===== config.mk =====
export PLATFORM = ihp-sg13g2
export DESIGN_NAME = uart_rx
export DESIGN_NICKNAME = d
export VERILOG_FILES = /design/src/rtl/uart_rx.sv
export SDC_FILE = /design/constraint.sdc
export NUM_CORES = 1
export LEC_CHECK = 0
export BUFFER_PORTS_ARGS = -buffer_cell sg13g2_buf_4
export CAP_MARGIN = 25
export CORE_AREA = 20 20 100 103
export CTS_CLUSTER_SIZE = 7
export DETAILED_ROUTE_END_ITERATION = 10
export DIE_AREA = 0 0 120 123
export PLACE_DENSITY = 0.76
export SKIP_CTS_REPAIR_TIMING = 1
export SYNTH_ARGS = -nofsm -noshare
export SYNTH_HDL_FRONTEND = slang
export SYNTH_SLANG_ARGS = --single-unit

===== constraint.sdc =====
create_clock -name clk -period 1 [get_ports clk]
set_input_delay 0 -clock clk [delete_from_list [all_inputs] [get_ports clk]]
set_output_delay 0 -clock clk [all_outputs]
set_load 0.03 [all_outputs]

===== src/rtl/uart_rx.sv =====
// uart_rx: oversampled asynchronous serial receiver (start, DATA_BITS data
// bits LSB first, optional parity, one stop bit). Each completed frame is
// reported with a one-cycle rx_valid strobe plus frame/parity error flags.
// Optional feature macro: UART_RX_PARITY_EN (adds a parity bit after the data
// and drives parity_err; without it parity_err is constant 0).
//
// state  | meaning
// -------+-----------------------------------------------------------------
// IDLE   | line idle, waiting for a tick that sees rx_s low
// START  | counting to the middle of the start bit to reject glitches
// DATA   | sampling data bits at mid-bit, LSB first
// PARITY | sampling the parity bit (UART_RX_PARITY_EN only)
// STOP   | sampling the stop bit and publishing the frame
// BREAK  | stop bit was low; wait for the line to return high
module uart_rx #(
  parameter int DATA_BITS  = 8,
  parameter int OVERSAMPLE = 16,
  parameter bit PARITY_ODD = 1'b0
) (
  input  logic                 clk,
  input  logic                 rst,
  input  logic                 rx_tick,
  input  logic                 rx,
  output logic [DATA_BITS-1:0] rx_data,
  output logic                 rx_valid,
  output logic                 frame_err,
  output logic                 parity_err,
  output logic                 busy
);

  localparam int TW = $clog2(OVERSAMPLE);
  localparam int BW = $clog2(DATA_BITS);
  localparam logic [TW-1:0] TC_HALF = TW'(OVERSAMPLE / 2 - 1);
  localparam logic [TW-1:0] TC_FULL = TW'(OVERSAMPLE - 1);
  localparam logic [BW-1:0] BC_LAST = BW'(DATA_BITS - 1);

  typedef enum logic [2:0] {
    S_IDLE,
    S_START,
    S_DATA,
`ifdef UART_RX_PARITY_EN
    S_PARITY,
`endif
    S_STOP,
    S_BREAK
  } state_t;

  state_t               state_q, state_d;
  logic [TW-1:0]        tick_cnt_q, tick_cnt_d;
  logic [BW-1:0]        bit_cnt_q, bit_cnt_d;
  logic [DATA_BITS-1:0] shift_q, shift_d;
  logic [DATA_BITS-1:0] rx_data_q, rx_data_d;
  logic                 rx_valid_q, rx_valid_d;
  logic                 frame_err_q, frame_err_d;
  logic                 rx_meta_q, rx_s_q;
`ifdef UART_RX_PARITY_EN
  logic                 par_bit_q, par_bit_d;
  logic                 parity_err_q, parity_err_d;
`else
  logic                 unused_parity_odd;
  assign unused_parity_odd = PARITY_ODD;
`endif

  // Two-flop synchronizer for the asynchronous line; idles high after reset.
  always_ff @(posedge clk) begin
    if (rst) begin
      rx_meta_q <= 1'b1;
      rx_s_q    <= 1'b1;
    end else begin
      rx_meta_q <= rx;
      rx_s_q    <= rx_meta_q;
    end
  end

  // State, counters, shift register and published outputs.
  always_ff @(posedge clk) begin
    if (rst) begin
      state_q      <= S_IDLE;
      tick_cnt_q   <= '0;
      bit_cnt_q    <= '0;
      shift_q      <= '0;
      rx_data_q    <= '0;
      rx_valid_q   <= 1'b0;
      frame_err_q  <= 1'b0;
`ifdef UART_RX_PARITY_EN
      par_bit_q    <= 1'b0;
      parity_err_q <= 1'b0;
`endif
    end else begin
      state_q      <= state_d;
      tick_cnt_q   <= tick_cnt_d;
      bit_cnt_q    <= bit_cnt_d;
      shift_q      <= shift_d;
      rx_data_q    <= rx_data_d;
      rx_valid_q   <= rx_valid_d;
      frame_err_q  <= frame_err_d;
`ifdef UART_RX_PARITY_EN
      par_bit_q    <= par_bit_d;
      parity_err_q <= parity_err_d;
`endif
    end
  end

  // Next-state logic; nothing advances unless rx_tick is high.
  always_comb begin
    state_d      = state_q;
    tick_cnt_d   = tick_cnt_q;
    bit_cnt_d    = bit_cnt_q;
    shift_d      = shift_q;
    rx_data_d    = rx_data_q;
    rx_valid_d   = 1'b0;
    frame_err_d  = frame_err_q;
`ifdef UART_RX_PARITY_EN
    par_bit_d    = par_bit_q;
    parity_err_d = parity_err_q;
`endif
    if (rx_tick) begin
      case (state_q)
        S_IDLE: begin
          if (!rx_s_q) begin
            state_d    = S_START;
            tick_cnt_d = '0;
          end
        end
        S_START: begin
          if (tick_cnt_q == TC_HALF) begin
            tick_cnt_d = '0;
            bit_cnt_d  = '0;
            // A line that is high again at mid start bit was only a glitch.
            state_d    = rx_s_q ? S_IDLE : S_DATA;
          end else begin
            tick_cnt_d = tick_cnt_q + 1'b1;
          end
        end
        S_DATA: begin
          if (tick_cnt_q == TC_FULL) begin
            tick_cnt_d = '0;
            shift_d    = {rx_s_q, shift_q[DATA_BITS-1:1]};
            if (bit_cnt_q == BC_LAST) begin
`ifdef UART_RX_PARITY_EN
              state_d = S_PARITY;
`else
              state_d = S_STOP;
`endif
            end else begin
              bit_cnt_d = bit_cnt_q + 1'b1;
            end
          end else begin
            tick_cnt_d = tick_cnt_q + 1'b1;
          end
        end
`ifdef UART_RX_PARITY_EN
        S_PARITY: begin
          if (tick_cnt_q == TC_FULL) begin
            tick_cnt_d = '0;
            par_bit_d  = rx_s_q;
            state_d    = S_STOP;
          end else begin
            tick_cnt_d = tick_cnt_q + 1'b1;
          end
        end
`endif
        S_STOP: begin
          if (tick_cnt_q == TC_FULL) begin
            tick_cnt_d   = '0;
            rx_valid_d   = 1'b1;
            rx_data_d    = shift_q;
            frame_err_d  = ~rx_s_q;
`ifdef UART_RX_PARITY_EN
            parity_err_d = ((^shift_q) ^ par_bit_q) != PARITY_ODD;
`endif
            // Leaving at mid stop bit gives half a bit of margin for a
            // back-to-back start; a low stop bit parks in BREAK instead.
            state_d      = rx_s_q ? S_IDLE : S_BREAK;
          end else begin
            tick_cnt_d = tick_cnt_q + 1'b1;
          end
        end
        S_BREAK: begin
          if (rx_s_q) state_d = S_IDLE;
        end
        default: state_d = S_IDLE;
      endcase
    end
  end

  assign rx_data   = rx_data_q;
  assign rx_valid  = rx_valid_q;
  assign frame_err = frame_err_q;
  assign busy      = (state_q != S_IDLE);
`ifdef UART_RX_PARITY_EN
  assign parity_err = parity_err_q;
`else
  assign parity_err = 1'b0;
`endif

endmodule


Yosys cells after proc, flatten, opt, wreduce, memory -nomap -nowiden --
Cells that the tools add are included.
Operators by class: bitwise logic cells 3, reductions and logical operators 11, eq/ne operators 14, muxes and demuxes 18, add/sub/neg operators 2
Operators with widths (number):
- two-way mux 3 bit | 10
- one-hot mux 3 bit (5 select lines) | 1
- inequality test 2 bit (second input constant) | 7
- two-way mux 4 bit | 3
- one-hot mux 4 bit (3 select lines) | 1
- AND reduction 3 bit | 3
- AND reduction 7 bit | 1
- equality test 3 x 2 -> 1 bit (second input constant) | 2
- equality test 3 bit (second input constant) | 2
- one-hot mux 3 bit (2 select lines) | 1
- nonzero test 3 bit | 2
- AND reduction 5 bit | 1
- adder 4 x 1 -> 4 bit (second input constant) | 1
- equality test 4 x 3 -> 1 bit (second input constant) | 1
- equality test 4 bit (second input constant) | 1
- adder 3 x 1 -> 3 bit (second input constant) | 1
- equality test 3 x 1 -> 1 bit (second input constant) | 1
- zero test 3 bit | 1
- inverter 1 bit | 3
- OR reduction 3 bit | 1
- two-way mux 2 bit | 1
- nonzero test 2 bit | 1
- OR reduction 2 bit | 1
- two-way mux 1 bit | 1
Word-level totals: output and inout port bits 12, logic and storage cells 57, input bits 4, register bits after elaboration 30

Depth between registers and ports, before layout --
Gate-level depths: netlist of the first run.
depth in word-level cells 4, depth in mapped cells 7, gate-level depth less buffers 5

Worst setup path before layout of the first run --
No wires, ideal clock.
kind reg2reg, from register tick_cnt_q[1], to register bit_cnt_q[0], stages on the path, launching flop included 7, arrival time 0.842 ns, clock period less this slack 0.980 ns, buffers on the path 2, library setup time 0.138 ns, slack 0.020 ns, path through dfrbpq_1 and4_1 buf_8 nand2_2 or2_1 buf_4 a221oi_1
On the way: word-level cells in the longest chain between the ends 3
Ends and longest elaborated chain:
- from (decl) | line 49 | logic [TW-1:0] tick_cnt_q, tick_cnt_d;
- from (signal assigned) | line 91 | tick_cnt_q <= tick_cnt_d;
- equality test 4 bit / equality test 4 x 3 -> 1 bit (equally long branches) | line 136, 126
- inequality test 2 bit (no line)
- AND reduction 5 bit (no line) (*)
- to (signal assigned) | line 92 | bit_cnt_q <= bit_cnt_d;
- to (decl) | line 50 | logic [BW-1:0] bit_cnt_q, bit_cnt_d;
Every way passes the cells marked *; elsewhere a longest branch is shown, timed or not. A chain may end at the register's enable or synchronous reset.

Final worst setup path of the first run --
from register tick_cnt_q[0], to register state_q[0]
On the way: word-level cells in the longest chain between the ends 3
Ends and longest elaborated chain:
- equality test 4 bit / equality test 4 x 3 -> 1 bit (equally long branches) | line 136, 164, 126
- inequality test 2 bit (no line)
- AND reduction 7 bit (no line) (*)
- to (signal assigned) | line 90 | state_q <= state_d;
- to (decl) | line 48 | state_t state_q, state_d;
Marks and branches as above.

==> results of run 1 <==
==> cells by family after synthesis <==
kind of cell	after synthesis	share of synthesized area (%)
compound gates	33	11.43
xor+xnor	1	0.5284
buf+inv	14	5.218
flops	30	53.50
mux	4	2.642
other cells	2	0.5284
simple gates	83	26.16
==> worst max-delay path, stage by stage (launching register included) <==
cell	delay [ns]
dfrbpq_2	0.20
nand3_1	0.14
o21ai_1	0.12
a21oi_1	0.11
nor2_2	0.12
mux2_1	0.18
==> final cells by class <==
class	instances	area (um2)
tie	31	225.0
clock inverter	2	10.89
timing repair buffer	45	489.9
fill	348	2763
inverter	4	21.77
sequential	30	1477
clock buffer	9	130.6
multi-input combinational	121	1207
==> layout by cell type (no fill, tap or decap), types with 2 or more instances in the layout <==
cell type / synthesis / layout
tiehi: 1 / 30
nand2_1: 35 / 28
dfrbpq_1: 30 / 26
buf_4: 2 / 25
a21oi_1: 25 / 20
buf_1: 5 / 19
nand2_2: 2 / 9
buf_2: 1 / 7
nand2b_1: 6 / 6
inv_1: 4 / 6
nand3_1: 6 / 6
nor2_2: 3 / 5
nor2_1: 7 / 5
a21oi_2: 0 / 5
o21ai_1: 4 / 4
or2_1: 4 / 4
nor3_1: 5 / 4
mux2_1: 4 / 4
nor2b_1: 6 / 4
dfrbpq_2: 0 / 4
nor2b_2: 0 / 2
and4_1: 3 / 2
nor3_2: 1 / 2
nand4_1: 2 / 2
a21o_1: 2 / 2
dlygate4sd3_1: 0 / 2
==> worst max path at each step <==
stage | from | end | slack, ns | cells after the start
after detailed placement | state_q[0] | tick_cnt_q[1] | 0.01 | 7
final | tick_cnt_q[0] | state_q[0] | 0.01 | 5
after global routing | tick_cnt_q[0] | state_q[0] | -0.05 | 5
after floorplan | tick_cnt_q[1] | bit_cnt_q[0] | 0.02 | 6
after CTS | tick_cnt_q[2] | rx_data[0] | -0.03 | 4
after global placement | state_q[1] | rx_data[5] | 0.02 | 4
==> report_power, final <==
part | total, mW | switching, mW | internal (mW)
Clock | 0.611 | 0.277 | 0.334
Sequential | 1.63 | 0.00383 | 1.63
Combinational | 0.109 | 0.0625 | 0.0461
Total | 2.35 | 0.344 | 2.01
==> metal layers <==
| metal | wire [um] | part of all wire (%) |
|---|---|---|
| Metal5 | 0 | 0 |
| Metal4 | 147 | 3.4 |
| Metal3 | 1720 | 39 |
| Metal2 | 2493 | 57 |
==> flip-flops by register name (all words and copies together), names as in the netlist <==
signal      flops
bit_cnt_q       3
frame_err       1
rx_data         8
rx_meta_q       1
rx_s_q          1
rx_valid        1
shift_q         8
state_q         3
tick_cnt_q      4
==> flow_summary.ini, run 1 <==
[logic_synthesis]
ys_seq_area_share_pct = 53.50
synth_seq_cells = 30
synth_top_cell_by_area = dfrbpq_1
ys_warn_count = 1
synthesis.instances = 167
syn_area_mm2 = 0.002747
synth_commonest_cells = nand2_1, dfrbpq_1, a21oi_1
yosysUniqueCellTypes = 30
synthTopCellsByArea = dfrbpq_1, nand2_1, a21oi_1
avgSynthCellArea_um2 = 16.45
synth_ff_type = dfrbpq_1
synth_most_common_cell = nand2_1
synth_top_cell_area_share_pct = 53.50

[timing]
fin_ws_ns = 0.01493
slew_viol_final = 0
max_freq_ghz = 1.015
rsz0062_at_grt = true
fin_hold_ws_ns = 0.1027
drv_fanout = 0
tightest_slew_ns = 0.1953
finalHoldViolCount = 0
final.setup_skew_ns = 0.003243
finalCritPeriodShare_pct = 98.51
relSlewSlack_pct = 92.21
finalSetupTns_ns = 0
setup_viol = 0
period_minus_slack_ns = 0.9851

[global_routing]
grtUsagemetal3_pct = 6.241
grt_use_metal2_pct = 12.22
busiest_layer = Metal2
grt_pass1_vias = 1236
grt_max_degree = 9
grt_util_all_layers_pct = 4.450
antenna_found_initial = 0
overflow = 0
groute.layer.metal4.usage_pct = 0
grt_pass1_wl_um = 7063

[clocking]
cts-htree-levels = 3
cts_buffers = 9
cts_sinks = 30
cts_tree = done
cts_max_path_buffers = 2
cts_root_buffer = buf_4
clkTransAtPathRegs_ns = 0.04
clk_latency_ns = 0.21

[power_and_ir_drop]
p_total_mw = 2.349
irDropWorstVdd_mv = 19.44
power.density_mw_per_mm2 = 659.6
p_leak_nw = 189.0

[drt]
vias = 1262
avgViaCountPerCell = 5.215
wl_per_cell_um = 18.02
drt-total-wl_um = 4361
postRouteAntennaNets = 0
drt_iter0_drc = 62
route.detailed.drc = 0
first_pass_iters = 4

[floorplan]
nWellTaps = 0
start_util_pct = 43.43
fp.dieW_um = 120
core_mm2 = 0.006325
dieArea_mm2 = 0.01476
num_rows = 21
io_pins = 16
die_height_um = 123

[setup_path]
worstRegToRegCells = 5
rrSetupSlack_ns = 0.01
criticalPathCategory = flop to flop
regToRegEndpoint = state_q[0]
end_kind = flop
critPathRequiredTime_ns = 1.10
cp.arrival_ns = 1.08
start_kind = flop
cp_max_fo = 3
reg2reg_from = tick_cnt_q[0]

[cells_and_area]
fin_cells = 242
area_delta_synth_final_pct = 29.66
layout-drive-gt1-share_pct = 25.62
diodes = 0
nets = 246
post-route-util_pct = 56.31
finish.instance_area_mm2 = 0.003562

[placed_design]
hpwl_um = 3235
dp_cells = 226
placed_area_mm2 = 0.003255
port_buffers = 14
pre_cts_ws_ns = 0.01088
gp_congestion = 0.4698

[status]
status = finished, final reports clean

[worst_hold_path]
hold_path_depth = 4
hold_end = state_q[2]
hp-start = rx_tick
hp-class = primary input to flop

[flow_run]
cap_viol_max_count = 0
Note: power is estimated with default switching activity, not from simulation.
==> run 2, diff against run 1 <==
- clock period: 1 -> 0.8 ns (I/O delays scaled with it)
==> run 2 against run 1 <==
The flow now finishes with violations (negative setup slack). Register-to-register slack worse by 0.20 ns. Hold slack improved by 0.045 ns. Setup slack got worse by 0.20 ns. Final area increased by 9.8%. Clock skew increased by 0.0027 ns. Global-route usage rose by 0.32 points. Sequential power up 25%. Critical endpoint is now shift_q[0].
==> flow_summary.ini, run 2 (synthesis results as in run 1) <==
[power_and_ir_drop]
irDropWorstVdd_mv = 5.551
clockPowerShare_pct = 28.2
seqPwrFrac_pct = 66.9
p_sw_mw = 0.4603
p_sw_share_pct = 15.11
combPwrFrac_pct = 4.9
p_int_mw = 2.586
power.density_mw_per_mm2 = 778.7
p_leak_nw = 172.4
p_total_mw = 3.046

[drt]
vias = 1331
avgViaCountPerCell = 4.985
first_pass_iters = 4
postRouteAntennaNets = 0
wl_per_cell_um = 18.45
route.detailed.drc = 0
drt_iter0_drc = 77
drt-total-wl_um = 4925

[global_routing]
antenna_found_initial = 0
grt_pass1_vias = 1326
grt_util_all_layers_pct = 4.768
overflow = 0
grt_pass1_wl_um = 7696
grt_max_degree = 9

[cells_and_area]
layout_commonest_cell = buf_1
layout-drive-gt1-share_pct = 35.58
most-common-layout-cells = buf_1, nand2_2, tiehi, dfrbpq_1, buf_4
nets = 266
diodes = 0
fillers = 337
area_delta_synth_final_pct = 42.40

[setup_path]
criticalPathCategory = flop to flop
cp_max_fo = 4
critPathRequiredTime_ns = 0.89
cp-endpoint = shift_q[0]
rrSetupSlack_ns = -0.19
regToRegEndpoint = shift_q[0]
start_kind = flop
reg2reg_from = tick_cnt_q[0]
worstRegToRegCells = 6
crit_path_start = tick_cnt_q[0]
cp.arrival_ns = 1.07
end_kind = flop

[timing]
fin_ws_ns = -0.1878
drv_fanout = 0
period_minus_slack_ns = 0.9878
setup_viol = 27
rsz0062_at_grt = true
relSlewSlack_pct = 90.56
max_freq_ghz = 1.012
final.setup_skew_ns = 0.005942
finalCritPeriodShare_pct = 123.5
tightest_slew_ns = 0.2366
slew_viol_final = 0
finalHoldViolCount = 0

[flow_run]
cap_viol_max_count = 0

[floorplan]
die_height_um = 123
num_rows = 21
io_pins = 16
start_util_pct = 43.43
nWellTaps = 0
fp.dieW_um = 120
dieArea_mm2 = 0.01476
core_mm2 = 0.006325

[clocking]
cts-htree-levels = 3
cts_tree = done
cts_sinks = 30
cts_root_buffer = buf_4
cts_max_path_buffers = 2
cts_buffers = 9
clk_latency_ns = 0.22
clkTransAtPathRegs_ns = 0.04

[placed_design]
port_buffers = 14
gp_congestion = 0.4698
hpwl_um = 3519
pre_cts_ws_ns = -0.1856

[worst_hold_path]
hp-start = rx_tick
hp-class = primary input to flop

[status]
status = complete, but fails checks
violations = negative setup slack
## run 2: changes by cell type in the layout (fill, tap and decap cells not counted), moves of 2 or more
cell,before,now
buf_8,1,4
a21oi_2,5,13
dfrbpq_1,26,24
nand2_2,9,30
nor2_2,5,7
nand2_1,28,7
a21oi_1,20,12
dfrbpq_2,4,6
buf_1,19,45
nor2_1,5,3
buf_2,7,4
## run 2: through the flow
stage / hold WS (ns) / std cells / setup TNS, ns / instance area, um2 / util (%)
2_1_floorplan: 0.1052 / 196 / -2.846 / 3019 / -
3_3_place_gp: 0.1709 / 241 / -3.458 / 3453 / 54.59
3_5_place_dp: 0.1751 / 241 / -3.964 / 3453 / 54.59
4_1_cts: -0.05483 / 257 / -4.587 / 3631 / 57.40
5_1_grt: 0.1454 / 267 / -5.494 / 3912 / 61.85
6_report: 0.1474 / 267 / -3.709 / 3912 / 61.85
## run 2: final cells by class
cell class	count	area, um2	share of cell area (%)
repair buffers	65	671.3	17.16
multi-input cells	121	1335	34.14
tie cells	31	225.0	5.751
inverters	4	21.77	0.5566
clock buffers	14	166.9	4.267
clock inverters	2	10.89	0.2783
flip-flops and latches	30	1481	37.85
## run 2: worst min path at each step
stage	endpoint	slack (ns)	cells past startpoint
6_report	rx_valid	0.15	5
5_1_grt	rx_valid	0.15	5
4_1_cts	rx_valid	-0.05	2
3_5_place_dp	rx_valid	0.18	2
3_3_place_gp	rx_valid	0.17	2
2_1_floorplan	rx_meta_q	0.11	1
## run 2: power groups by stage
stage | Clock [mW] | Combinational [mW] | Sequential [mW]
floorplan | 0 | 0.0785 | 2.06
global placement | 0 | 0.126 | 2.06
detailed placement | 0 | 0.128 | 2.06
CTS | 0.878 | 0.128 | 2.04
global route | 0.942 | 0.168 | 2.04
finish | 0.858 | 0.150 | 2.04
## run 2: worst max-delay path, stage by stage, from the launching register on
cell and delay (ns):
dfrbpq_2 0.20, and4_2 0.21, nand2_2 0.08, nor2_2 0.11
buf_2 0.12, nand2_2 0.06, a21oi_1 0.09
## run 2: routing by layer
| metal | share of wire, % | GRT usage (%) | routed length (um) | up-vias |
|---|---|---|---|---|
| Metal1 | - | - | - | 751 |
| Metal2 | 61 | 13.47 | 2988 | 554 |
| Metal3 | 37 | 6.388 | 1834 | 26 |
| Metal4 | 2.1 | 0 | 102 | 0 |
| Metal5 | 0 | 0 | 0 | - |
==> run 3, diff against run 2 <==
- CORE_AREA: 20 20 100 103 -> 20 20 117 120
- DIE_AREA: 0 0 120 123 -> 0 0 137 140
- PLACE_DENSITY: 0.76 -> 0.58
- RECOVER_POWER: unset -> 25
- SETUP_SLACK_MARGIN: unset -> 0.1
==> run 3 against run 2 <==
The flow still finishes with violations (negative setup slack). First-iteration DRC count fell by 38%. Sequential cell count is the same. Critical endpoint is now state_q[2]. Final cell count fell by 2.6%. Critical path type unchanged. Clock power grew 2%.
==> flow_summary.ini, run 3 (synthesis results as in run 1) <==
[global_routing]
grt_pass1_vias = 1367
antenna_found_initial = 0
grt_max_degree = 9
grt_pass1_wl_um = 7574
grt_util_all_layers_pct = 3.563
overflow = 0

[setup_path]
criticalPathCategory = flop to flop
end_kind = flop
crit_path_start = tick_cnt_q[2]
crit_chain = nand3_1, o21ai_1, a21oi_1, nor2_2, mux2_1
cp.arrival_ns = 1.07
slowest_delay_ns = 0.19
start_kind = flop
reg2reg_from = tick_cnt_q[2]
cp_max_fo = 3
cp_slowest_cell = dfrbpq_2
critPathRequiredTime_ns = 0.91
worstRegToRegCells = 5

[placed_design]
port_buffers = 14
gp_congestion = 0.4731
pre_cts_ws_ns = -0.1634
placed_area_mm2 = 0.003456
hpwl_um = 3374

[clocking]
clk_latency_ns = 0.22
cts_sinks = 30
cts_buffers = 9
cts_root_buffer = buf_4
cts-htree-levels = 3
clkTransAtPathRegs_ns = 0.04
cts_max_path_buffers = 2
cts_tree = done

[flow_run]
cap_viol_max_count = 0

[drt]
route.detailed.drc = 0
vias = 1291
first_pass_iters = 4
avgViaCountPerCell = 4.965
postRouteAntennaNets = 0
drt-total-wl_um = 4628
wl_per_cell_um = 17.80
drt_iter0_drc = 48

[worst_hold_path]
hp-start = rst
hp-class = primary input to flop
hold_path_depth = 3

[timing]
drv_fanout = 0
final.setup_skew_ns = 0.004856
setup_viol = 29
tightest_slew_ns = 0.1889
max_freq_ghz = 1.039
finalHoldViolCount = 0
slew_viol_final = 0
fin_ws_ns = -0.1625
rsz0062_at_grt = true
finalCritPeriodShare_pct = 120.3
period_minus_slack_ns = 0.9625
relSlewSlack_pct = 92.46

[cells_and_area]
area_delta_synth_final_pct = 40.16
diodes = 0
nets = 259
post-route-util_pct = 42.23
finish.instance_area_mm2 = 0.003850
layout-drive-gt1-share_pct = 35.77
layout_commonest_cell = buf_1
most-common-layout-cells = buf_1, tiehi, nand2_2, dfrbpq_1, buf_4

[floorplan]
die_height_um = 140
start_util_pct = 30.13
num_rows = 25
dieArea_mm2 = 0.01918
io_pins = 16
nWellTaps = 0
core_mm2 = 0.009117
fp.dieW_um = 137

[power_and_ir_drop]
power.density_mw_per_mm2 = 794.9
irDropWorstVdd_mv = 4.259
p_leak_nw = 341.9
p_total_mw = 3.061

[status]
violations = negative setup slack
status = complete, but fails checks
[run 3: worst max-delay path: cells and delay by family, from the launching register on]
family	cells	cell delay, ns
compound gates	2	0.22
mux	1	0.19
simple gates	2	0.25
flops	1	0.19
[run 3: final cells by class]
cell class / count / area (um2)
flip-flops and latches: 30 / 1481
clock buffers: 14 / 166.9
fillers: 593 / 5267
inverters: 4 / 21.77
tie cells: 31 / 225.0
clock inverters: 2 / 10.89
repair buffers: 58 / 615.1
multi-input cells: 121 / 1330
[run 3: path summary, 6_finish.rpt]
path / endpoint / slack, ns
worst max-delay path: state_q[2] / -0.16
worst min-delay path: state_q[0] / 0.04
worst max register to register: state_q[2] / -0.16
worst min register to register: rx_s_q / 0.28
[run 3: metrics by stage]
step	TNS, ns	instances	hold WS [ns]
3_3_place_gp	-3.595	242	0.1777
3_5_place_dp	-3.750	242	0.1799
5_1_grt	-5.199	260	0.01509
2_1_floorplan	-2.846	196	0.1052
4_1_cts	-4.293	258	-0.05858
6_report	-3.440	260	0.03762
[run 3: metal layers]
| layer | track usage (%) | part of all wire (%) | vias to the layer above | wire (um) |
|---|---|---|---|---|
| Metal5 | 0 | 0 | - | 0 |
| Metal4 | 0 | 0.043 | 0 | 2 |
| Metal3 | 5.701 | 44 | 2 | 2039 |
| Metal2 | 8.990 | 56 | 551 | 2586 |
| Metal1 | - | - | 738 | - |
[run 3: power breakdown]
part	total (mW)	internal (mW)	switching, mW
sequential	2.04	2.03	0.00538
clock	0.878	0.488	0.389
combinational	0.146	0.0636	0.0826
total	3.06	2.58	0.477
